$ cat src/rtl/optimal_point_tracker_pkg.sv
// Shared types and helpers for the optimal-point tracker: FSM states, eps scale
// constants as functions of the eps width, and ping-pong buffer index wrapping.
package optimal_point_tracker_pkg;

  typedef enum logic [1:0] {
    S_IDLE = 2'd0,
    S_EVAL = 2'd1,
    S_ADJ  = 2'd2,
    S_OUT  = 2'd3
  } state_t;

  // One sample of timing error in eps units, and half of it.
  function automatic int eps_one(input int eps_w);
    return 1 << (eps_w - 1);
  endfunction

  function automatic int eps_half(input int eps_w);
    return 1 << (eps_w - 2);
  endfunction

  // Index into the 2*seg_len ping-pong buffer; handles negative inputs.
  function automatic int wrap_idx(input int v, input int seg_len);
    int m;
    m = 2 * seg_len;
    return ((v % m) + m) % m;
  endfunction

endpackage

$ cat src/rtl/optimal_point_tracker_if.sv
// Handshake bus of the optimal-point tracker: eps request side and result side.
interface optimal_point_tracker_if #(
  parameter int IDX_W   = 11,
  parameter int EPS_W   = 16,
  parameter int TIMES_W = 20
);
  logic                     eps_valid;
  logic                     eps_ready;
  logic signed [EPS_W-1:0]  eps_in;
  logic                     out_valid;
  logic                     out_ready;
  logic [IDX_W-1:0]         esti_index;
  logic [IDX_W-1:0]         esti_index_next;
  logic [IDX_W-1:0]         interp_index;
  logic signed [EPS_W-1:0]  eps_out;
  logic                     adv;
  logic                     ret;
  logic [TIMES_W-1:0]       process_times;

  modport master (
    output eps_valid, eps_in, out_ready,
    input  eps_ready, out_valid, esti_index, esti_index_next, interp_index,
           eps_out, adv, ret, process_times
  );

  modport slave (
    input  eps_valid, eps_in, out_ready,
    output eps_ready, out_valid, esti_index, esti_index_next, interp_index,
           eps_out, adv, ret, process_times
  );
endinterface

$ cat src/rtl/optimal_point_tracker_wrap.sv
// Combinational eps compare/wrap/clamp: wraps |eps| > HALF by one sample when
// index adjustment is allowed, otherwise clamps to +/-HALF.
module optimal_point_wrap
  import optimal_point_tracker_pkg::*;
#(
  parameter int EPS_W = 16
) (
  input  logic signed [EPS_W-1:0] eps,
  input  logic                    times_ok,
  output logic signed [EPS_W-1:0] eps_out,
  output logic                    adv,
  output logic                    ret
);
  localparam logic signed [EPS_W:0] ONE  = (EPS_W+1)'(eps_one(EPS_W));
  localparam logic signed [EPS_W:0] HALF = (EPS_W+1)'(eps_half(EPS_W));

  logic signed [EPS_W:0] e;
  logic signed [EPS_W:0] r;

  // One extra bit so eps +/- ONE never overflows before resizing.
  always_comb begin
    e   = {eps[EPS_W-1], eps};
    r   = e;
    adv = 1'b0;
    ret = 1'b0;
    if (e > HALF) begin
      if (times_ok) begin
        r   = e - ONE;
        adv = 1'b1;
      end else begin
        r = HALF;
      end
    end else if (e < -HALF) begin
      if (times_ok) begin
        r   = e + ONE;
        ret = 1'b1;
      end else begin
        r = -HALF;
      end
    end
    eps_out = r[EPS_W-1:0];
  end

endmodule

$ cat src/rtl/optimal_point_tracker.sv
// Registered optimal-point tracker: IDLE->EVAL->ADJ->OUT per eps segment,
// tracking the sampling index into a 2*SEG_LEN ping-pong buffer.
module optimal_point_tracker
  import optimal_point_tracker_pkg::*;
#(
  parameter int SEG_LEN     = 1024,
  parameter int IDX_W       = 11,
  parameter int EPS_W       = 16,
  parameter int TIMES_W     = 20,
  parameter int MIN_TIMES   = 10,
  parameter int INTERP_BACK = 4,
  parameter int INIT_IDX    = 512
) (
  input logic                   clk,
  input logic                   rst,
  input logic                   clr,
  optimal_point_tracker_if.slave bus
);
  localparam logic [IDX_W-1:0] IDX0 = IDX_W'(INIT_IDX);

  state_t                  state;
  logic signed [EPS_W-1:0] eps_reg;
  logic signed [EPS_W-1:0] eps_prev;
  logic signed [EPS_W-1:0] w_eps;
  logic                    w_adv;
  logic                    w_ret;
  logic [IDX_W-1:0]        esti;
  logic signed [EPS_W-1:0] eps_out_r;
  logic                    adv_r;
  logic                    ret_r;
  logic [TIMES_W-1:0]      times;
  logic                    eps_ready_r;
  logic                    out_valid_r;

  logic signed [EPS_W-1:0] c_eps;
  logic                    c_adv;
  logic                    c_ret;
  logic                    times_ok;

  assign times_ok = (times >= TIMES_W'(MIN_TIMES));

  optimal_point_wrap #(.EPS_W(EPS_W)) u_wrap (
    .eps      (eps_reg),
    .times_ok (times_ok),
    .eps_out  (c_eps),
    .adv      (c_adv),
    .ret      (c_ret)
  );

  always_ff @(posedge clk or posedge rst) begin
    if (rst) begin
      state       <= S_IDLE;
      eps_reg     <= '0;
      eps_prev    <= '0;
      w_eps       <= '0;
      w_adv       <= 1'b0;
      w_ret       <= 1'b0;
      esti        <= IDX0;
      eps_out_r   <= '0;
      adv_r       <= 1'b0;
      ret_r       <= 1'b0;
      times       <= '0;
      eps_ready_r <= 1'b1;
      out_valid_r <= 1'b0;
    end else if (clr) begin
      // Restart acquisition; beats any accept or output handshake this cycle.
      state       <= S_IDLE;
      eps_prev    <= '0;
      esti        <= IDX0;
      eps_out_r   <= '0;
      adv_r       <= 1'b0;
      ret_r       <= 1'b0;
      times       <= '0;
      eps_ready_r <= 1'b1;
      out_valid_r <= 1'b0;
    end else begin
      case (state)
        S_IDLE: if (bus.eps_valid) begin
          eps_reg     <= bus.eps_in;
          eps_ready_r <= 1'b0;
          state       <= S_EVAL;
        end
        S_EVAL: begin
          w_eps <= c_eps;
          w_adv <= c_adv;
          w_ret <= c_ret;
          state <= S_ADJ;
        end
        S_ADJ: begin
          if (w_adv)      esti <= IDX_W'(wrap_idx(int'(esti) + 1, SEG_LEN));
          else if (w_ret) esti <= IDX_W'(wrap_idx(int'(esti) - 1, SEG_LEN));
          eps_out_r   <= w_eps;
          adv_r       <= w_adv;
          ret_r       <= w_ret;
          if (times != '1) times <= times + 1'b1;
          eps_prev    <= eps_reg;
          out_valid_r <= 1'b1;
          state       <= S_OUT;
        end
        S_OUT: if (bus.out_ready) begin
          out_valid_r <= 1'b0;
          eps_ready_r <= 1'b1;
          state       <= S_IDLE;
        end
        default: state <= S_IDLE;
      endcase
    end
  end

  // eps_prev is held for future discontinuity detection; nothing reads it yet.
  logic unused_eps_prev;
  assign unused_eps_prev = ^eps_prev;

  assign bus.eps_ready       = eps_ready_r;
  assign bus.out_valid       = out_valid_r;
  assign bus.esti_index      = esti;
  assign bus.esti_index_next = IDX_W'(wrap_idx(int'(esti) + SEG_LEN, SEG_LEN));
  assign bus.interp_index    = IDX_W'(wrap_idx(int'(esti) - INTERP_BACK, SEG_LEN));
  assign bus.eps_out         = eps_out_r;
  assign bus.adv             = adv_r;
  assign bus.ret             = ret_r;
  assign bus.process_times   = times;

endmodule

$ cat src/flat_wrapper.sv
// flat-port wrapper written by rule: the top's interface ports become plain ports
module optimal_point_tracker_flat import optimal_point_tracker_pkg::*;
#(
  parameter int SEG_LEN     = 1024,
  parameter int IDX_W       = 11,
  parameter int EPS_W       = 16,
  parameter int TIMES_W     = 20,
  parameter int MIN_TIMES   = 10,
  parameter int INTERP_BACK = 4,
  parameter int INIT_IDX    = 512
)
  (clk, rst, clr, bus_eps_valid, bus_eps_in, bus_out_ready, bus_eps_ready, bus_out_valid, bus_esti_index, bus_esti_index_next, bus_interp_index, bus_eps_out, bus_adv, bus_ret, bus_process_times);
  optimal_point_tracker_if #(.IDX_W(IDX_W), .EPS_W(EPS_W), .TIMES_W(TIMES_W)) bus_i ();
  input logic clk;
  input logic rst;
  input logic clr;
  input wire logic [$bits(bus_i.eps_valid)-1:0] bus_eps_valid;
  input wire logic [$bits(bus_i.eps_in)-1:0] bus_eps_in;
  input wire logic [$bits(bus_i.out_ready)-1:0] bus_out_ready;
  output wire logic [$bits(bus_i.eps_ready)-1:0] bus_eps_ready;
  output wire logic [$bits(bus_i.out_valid)-1:0] bus_out_valid;
  output wire logic [$bits(bus_i.esti_index)-1:0] bus_esti_index;
  output wire logic [$bits(bus_i.esti_index_next)-1:0] bus_esti_index_next;
  output wire logic [$bits(bus_i.interp_index)-1:0] bus_interp_index;
  output wire logic [$bits(bus_i.eps_out)-1:0] bus_eps_out;
  output wire logic [$bits(bus_i.adv)-1:0] bus_adv;
  output wire logic [$bits(bus_i.ret)-1:0] bus_ret;
  output wire logic [$bits(bus_i.process_times)-1:0] bus_process_times;
  assign bus_i.eps_valid = bus_eps_valid;
  assign bus_i.eps_in = bus_eps_in;
  assign bus_i.out_ready = bus_out_ready;
  assign bus_eps_ready = bus_i.eps_ready;
  assign bus_out_valid = bus_i.out_valid;
  assign bus_esti_index = bus_i.esti_index;
  assign bus_esti_index_next = bus_i.esti_index_next;
  assign bus_interp_index = bus_i.interp_index;
  assign bus_eps_out = bus_i.eps_out;
  assign bus_adv = bus_i.adv;
  assign bus_ret = bus_i.ret;
  assign bus_process_times = bus_i.process_times;
  optimal_point_tracker #(.SEG_LEN(SEG_LEN), .IDX_W(IDX_W), .EPS_W(EPS_W), .TIMES_W(TIMES_W), .MIN_TIMES(MIN_TIMES), .INTERP_BACK(INTERP_BACK), .INIT_IDX(INIT_IDX)) u_core (.clk(clk), .rst(rst), .clr(clr), .bus(bus_i));
endmodule
$ cat config.mk
export PLATFORM = asap7
export DESIGN_NAME = optimal_point_tracker_flat
export DESIGN_NICKNAME = d
export VERILOG_FILES = /design/src/rtl/optimal_point_tracker_pkg.sv /design/src/rtl/optimal_point_tracker_if.sv /design/src/rtl/optimal_point_tracker_wrap.sv /design/src/rtl/optimal_point_tracker.sv /design/src/flat_wrapper.sv
export SDC_FILE = /design/constraint.sdc
export NUM_CORES = 1
export LEC_CHECK = 0
export ABC_CLOCK_PERIOD_IN_PS = 225
export BUFFER_PORTS_ARGS = -buffer_cell BUFx3_ASAP7_75t_R
export CORE_MARGIN = 1
export CORE_UTILIZATION = 52
export CORNER = BC
export DETAILED_ROUTE_END_ITERATION = 7
export GPL_ROUTABILITY_DRIVEN = 0
export PLACE_DENSITY = 0.79
export SKIP_LAST_GASP = 1
export SLEW_MARGIN = 30
export SYNTH_ARGS = -nofsm -noshare
export SYNTH_HDL_FRONTEND = slang
export SYNTH_SLANG_ARGS = --single-unit
$ cat constraint.sdc
# times in ps, capacitances in fF
create_clock -name clk -period 225 [get_ports clk]
set_input_delay 22.5 -clock clk [delete_from_list [all_inputs] [get_ports clk]]
set_output_delay 22.5 -clock clk [all_outputs]
set_load 1 [all_outputs]
# [Word-level counts from Yosys, hierarchy flattened]
# Index checks and enable logic that the tools add are counted.
[totals] mem_bits_rw=0 mem_count=0 latch_bits=0 register_bits=87 out_inout_bits=73 inputBits=21 mem_bits_ro=0
[classes] n_reduce_logical=13 div=0 order_cmp=3 n_eq_ne=6 shifts=0 mux=32 addsub=11 bitwise=1 multipliers=0
[op_table] cell="two-way mux 16 bit" n=6
[op_table] cell="two-way mux 20 bit" n=3
[op_table] cell="adder 11 x 1 -> 11 bit (second input constant)" n=5
[op_table] cell="two-way mux 11 bit" n=4
[op_table] cell="adder 20 x 1 -> 20 bit (second input constant)" n=1
[op_table] cell=">= comparator 20 x 4 -> 1 bit (second input constant)" n=1
[op_table] cell="inequality test 20 bit (second input constant)" n=1
[op_table] cell="adder 16 bit (second input constant)" n=1
[op_table] cell="greater-than comparator 16 bit (second input constant)" n=1
[op_table] cell="< comparator 16 x 15 -> 1 bit (second input constant)" n=1
[op_table] cell="subtractor 16 bit (second input constant)" n=1
[op_table] cell="two-way mux 1 bit" n=13
[op_table] cell="subtractor 11 x 1 -> 12 bit (second input constant)" n=1
[op_table] cell="subtractor 11 x 3 -> 12 bit (second input constant)" n=1
[op_table] cell="adder 11 bit (second input constant)" n=1
[op_table] cell="AND reduction 2 bit" n=5
[op_table] cell="nonzero test 3 bit" n=3
[op_table] cell="one-hot mux 2 bit (4 select lines)" n=1
[op_table] cell="two-way mux 2 bit" n=3
[op_table] cell="inequality test 3 bit (second input constant)" n=2
[op_table] cell="AND reduction 3 bit" n=2
[op_table] cell="== test 2 bit (second input constant)" n=2
[op_table] cell="one-hot mux 1 bit (2 select lines)" n=2
[op_table] cell="nonzero test 2 bit" n=2
[op_table] cell="3 further kinds" n=3

# [Depth between registers and ports, before layout]
[logic_depth] word_depth=6 mapped_depth=8 ltp_nobuf=5

# [Modules after synthesis]
# Synthesis repeated with hierarchy kept, for this count alone.
[hier_totals] hier_cells=497 hier_area_um2=71.121
[modules_own_cells] module="optimal_point_tracker" area_per_inst_um2=67.564 instances=1 seq_area_each_um2=32.980 cells_per_inst=465
[modules_own_cells] module="optimal_point_wrap" area_per_inst_um2=3.558 instances=1 seq_area_each_um2=0.000 cells_per_inst=32

# [Least setup slack after synthesis]
# OpenSTA, ideal clock, no wires.
[synth_path] kind="register to register" from="register u_core.times[4] (netlist: u_core.bus.process_times[4])" to="register u_core.times[13] (netlist: u_core.bus.process_times[13])" t_arrival_ps=215.3 setup_time_ps=14.6 path_slack_ps=-5.0 stages_incl_launch_ff=9 required_ps=210.4 path_cell_list="DFFASRHQNx1 > OR5x1 > BUFx6f > OR3x1 > BUFx6f > OAI21x1 > BUFx6f > AO21x1 > AO21x2"
[synth_via] elab_chain_len=4
[synth_rtl] item="start, declared" line="optimal_point_tracker.sv:31" text="logic [TIMES_W-1:0] times;"
[synth_rtl] item="start signal, assigned" line="optimal_point_tracker.sv:95" text="if (times != '1) times <= times + 1'b1;"
[synth_rtl] item="adder 20 x 1 -> 20 bit" line="optimal_point_tracker.sv:95"
[synth_rtl] item="two-way mux 20 bit" line="optimal_point_tracker.sv:95"
[synth_rtl] item="two-way mux 20 bit" line="optimal_point_tracker.sv:77" text="case (state)"
[synth_rtl] item="two-way mux 20 bit" line="optimal_point_tracker.sv:65" text="end else if (clr) begin"
# Parallel ways exist; a longest one is shown, timed or not. The select of a mux whose other input is x is not followed.
# A chain may end at the register's enable or synchronous reset.

# [Worst setup path after layout]
[layout_path] from="register u_core.esti[3] (netlist: u_core.bus.esti_index[3])" to="register u_core.esti[8] (netlist: u_core.bus.esti_index[8])"
[layout_via] elab_chain_len=6
[layout_rtl] item="start, declared" line="optimal_point_tracker.sv:27" text="logic [IDX_W-1:0] esti;"
[layout_rtl] item="start signal, assigned" line="optimal_point_tracker.sv:90" text="if (w_adv) esti <= IDX_W'(wrap_idx(int'(esti) + 1, SEG_LEN));"
[layout_rtl] item="start signal, assigned" line="optimal_point_tracker.sv:91" text="else if (w_ret) esti <= IDX_W'(wrap_idx(int'(esti) - 1, SEG_LEN));"
[layout_rtl] item="subtractor 11 x 1 -> 12 bit" line="optimal_point_tracker.sv:91"
[layout_rtl] item="adder 11 x 1 -> 11 bit" line="optimal_point_tracker_pkg.sv:25" text="return ((v % m) + m) % m;"
[layout_rtl] item="two-way mux 11 bit" line="optimal_point_tracker.sv:91"
[layout_rtl] item="two-way mux 11 bit (*)" line="optimal_point_tracker.sv:90"
[layout_rtl] item="two-way mux 11 bit (*)" line="optimal_point_tracker.sv:77"
[layout_rtl] item="two-way mux 11 bit (*)" line="optimal_point_tracker.sv:65"
# Mark *: on every way between the ends. The rest lies on a longest branch, timed or not. The select of a mux whose other input is x is not followed.

==> metrics.txt <==
outcome=finished, final reports clean; most common flop cell mapped by yosys=DFFASRHQNx1; combinational group share of total power=0.458; site row count=42; type of the worst min-delay path=in -> reg; buffer cell driving the clock tree root=BUFx4; leakage dissipation=0.0490 uW; warnings from Yosys=1; remaining antenna violation count after routing=0; Net count, final=712; H-tree depth reported by CTS=3; overall die area=184 um^2; Clk Latency, worst-skew pair=49 ps; Synth area leader=DFFASRHQNx1; Critical Path RT=263 ps; number of global-route vias before repair=4877; M4 WL post-DR=157 um; endpoint type of the worst setup path=register; Slew HR=0.575; Worst Hold Depth=4; Critical Setup Path Class=reg -> reg; post-route clock skew=4.09 ps; Synth Instances=460; xor-xnor portion of the synthesized cell area=0.0463; sequential cell fraction of total power=0.365; post-synthesis to final-layout area growth=28.8%; Setup TNS Final=0 ps; hpwl dp=1.04 mm; max reg flops=20; ratio of final minimum period to clock period=0.999; crit path launch type=register; number of max-cap violations=0; most common cell type on the critical path=BUFx3; series of cell instances along the critical path=BUFx3 -> BUFx3 -> OR5x2 -> OR5x1 -> AO21x1 -> XNOR2x2 -> AND2x2; post-synthesis cell area=69.3 um^2; number of design-rule violations left by the first detailed-router iteration=172; # port buffers=93; floorplan die width=13.5 um; RSZ-0062 raised after global routing=true; count of final max-slew check failures=0; count of boundary I/O pins=94; internal power contribution=1300 uW; All-Layer GR Usage=0.0972; leftover overflow at the end of global routing=0; fraction of the mapped netlist area in compound gates=0.202; mean area per synthesized cell=0.151 um^2; switching pwr=729 uW; area share of the largest cell type after synthesis=0.476; Least-Margin Pin Slew=136 ps; maximum number of pins on one net before global-route repair=37; dominant combinational cell family by area after synthesis=compound AO/OA/AOI/OAI gates; top cells by area in the synthesized netlist=DFFASRHQNx1 (48%), OAI22x1 (6.9%), XNOR2x2 (4.6%); fraction of the mapped netlist area in adder cells=0; fmax=4450 MHz; routed length on M3=746 um; number of CTS-inserted buffers=9; cell count of the worst reg-to-reg path=7; count of distinct cell types in the synthesized netlist=38; global-route wire length before repair=2.30 mm; Num Clock Sinks=87; part of the power in the clock network=0.177; average routed wire per standard cell=1.83 um; Final Hold Vio Count=0; starting utilization of the core area=0.532; Seq cells post-synth=87; WP data arrival=263 ps; Post-route DRC=0; highest routed layer=M5; number of buffers on the longest clock path=2; total power draw=2030 uW; Tmin final=225 ps; CTS tree=built; number of endpoints failing setup at the final stage=0; Post-synth ARST share=1.00; final wirelength=1.42 mm; Via-to-Cell Ratio=6.70; delay contributed by the slowest stage of the critical path=52 ps; simple-gate share of the synthesized area=0.185; maximum vdd ir drop=0.00885 V; detailed-route via count=5227; share of the yosys chip area belonging to registers=0.476; power per standard cell area=22700 nW/um^2; M2 wire length=471 um; # diodes=0; number of detailed-routing iterations run before antenna repair=5; Critical-path top delay cell=DFFASRHQNx1; Max Fanout on Critical Path=6; floorplan core area=130 um^2; post-CTS clock slew at the launch and capture registers of the worst setup and hold paths=21 ps; die height=13.5 um; ratio of cells with drive above 1 in the final layout=0.425; net switching fraction of the power=0.360
what timing repair did:
action / in CTS / in global routing
setup endpoints to repair: 3 / 6
setup buffers: 7 / 3
pin swaps: 1 / 3
gates resized for setup: 5 / 0
hold buffers: 34 / 0
endpoints found under the hold margin: 19 / 0
final timing paths:
kind                                       endpoint                     start  slack, ps
max in group asynchronous          u_core.w_eps[13]                       rst        145
setup / recovery           u_core.bus.esti_index[8]  u_core.bus.esti_index[3]        0.1
hold / removal                 u_core.bus.eps_ready             bus_eps_valid          3
setup reg to reg           u_core.bus.esti_index[8]  u_core.bus.esti_index[3]        0.1
min in group asynchronous     u_core.bus.eps_out[0]                       rst          9
hold reg to reg              u_core.bus.eps_out[14]          u_core.w_eps[14]         38
through the flow:
stage	setup slack, ps	hold slack (ps)	util	std cells	cell area [um^2]
5_1_grt	-6.54	1.77	0.685	780	89.3
2_1_floorplan	-1.76	27.4	-	546	73.1
6_report	0.123	3.20	0.685	780	89.3
4_1_cts	-0.807	2.32	0.683	777	89.0
3_5_place_dp	20.0	38.1	0.645	721	84.1
3_3_place_gp	20.9	37.9	0.645	721	84.1
logic make-up after synthesis:
group,count (synthesis)
AND/OR/NAND/NOR,130
AO/OA/AOI/OAI,115
buffers and inverters,107
flip-flops,87
XOR/XNOR,20
other,1
worst max-delay path: cells and delay by family (launching register included):
kind                   cells  cell delay (ps)
buffers and inverters      2               32
AO/OA/AOI/OAI              1               16
flip-flops                 1               52
AND/OR/NAND/NOR            3               94
XOR/XNOR                   1               20
cell type report:
class / instances / area (um^2)
clock buffer: 10 / 1.15
clock inverter: 6 / 0.510
fill: 657 / 41.1
inverter: 63 / 2.77
multi-input combinational: 265 / 30.3
sequential: 87 / 33.0
tap: 84 / 2.45
tie: 87 / 3.81
timing repair buffer: 178 / 15.4
synthesized netlist by cell type, types with 5 or more instances:
| cell type | number |
|---|---|
| INVx1 | 63 |
| NAND2x1 | 28 |
| AND5x1 | 7 |
| OR3x1 | 9 |
| DFFASRHQNx1 | 87 |
| AND3x1 | 13 |
| OA21x2 | 29 |
| AOI21x1 | 11 |
| OA211x2 | 5 |
| OR4x1 | 9 |
| AND4x1 | 5 |
| OAI21x1 | 7 |
| AND2x2 | 16 |
| OR5x1 | 6 |
| AO21x1 | 16 |
| NOR2x1 | 7 |
| OR2x2 | 16 |
| XNOR2x2 | 20 |
| OAI22x1 | 33 |
| BUFx2 | 37 |
power by group through the flow:
stage	logic (uW)	clock network (uW)	registers, uW
CTS	919	360	739
finish	929	359	739
global route	968	376	746
detailed placement	868	0	752
floorplan	650	0	734
global placement	858	0	748
placed cells by master (no fill, tap or decap), drive strengths merged:
master     Yosys  layout
AO221          1       1
AO22           2       2
OR3           12      12
OA211          5       5
AND4           6       6
DFFASRHQN     87      87
TIEHI          1      87
AND5           7       7
AOI21         11      11
OR2           16      16
NAND3          2       2
XNOR2         20      20
INV           63      69
OR4           13      13
AO31           1       1
NOR3           4       4
OAI21          7       7
NOR2           7       7
AOI22          3       3
BUF           44     188
OAI22         33      33
NAND2         28      28
AND3          13      13
OR5            6       6
AO21          17      17
AO32           3       3
OA21          29      29
OA221          1       1
OA31           1       1
AOI211         1       1
AND2          16      16
layer usage:
layer  track usage  up-vias
M1               -     1928
M3           0.209      377
M7               0        -
M5          0.0302        0
M4          0.0311       57
M6               0        0
M2           0.205     2865
Power figures use the tool's default switching activity.
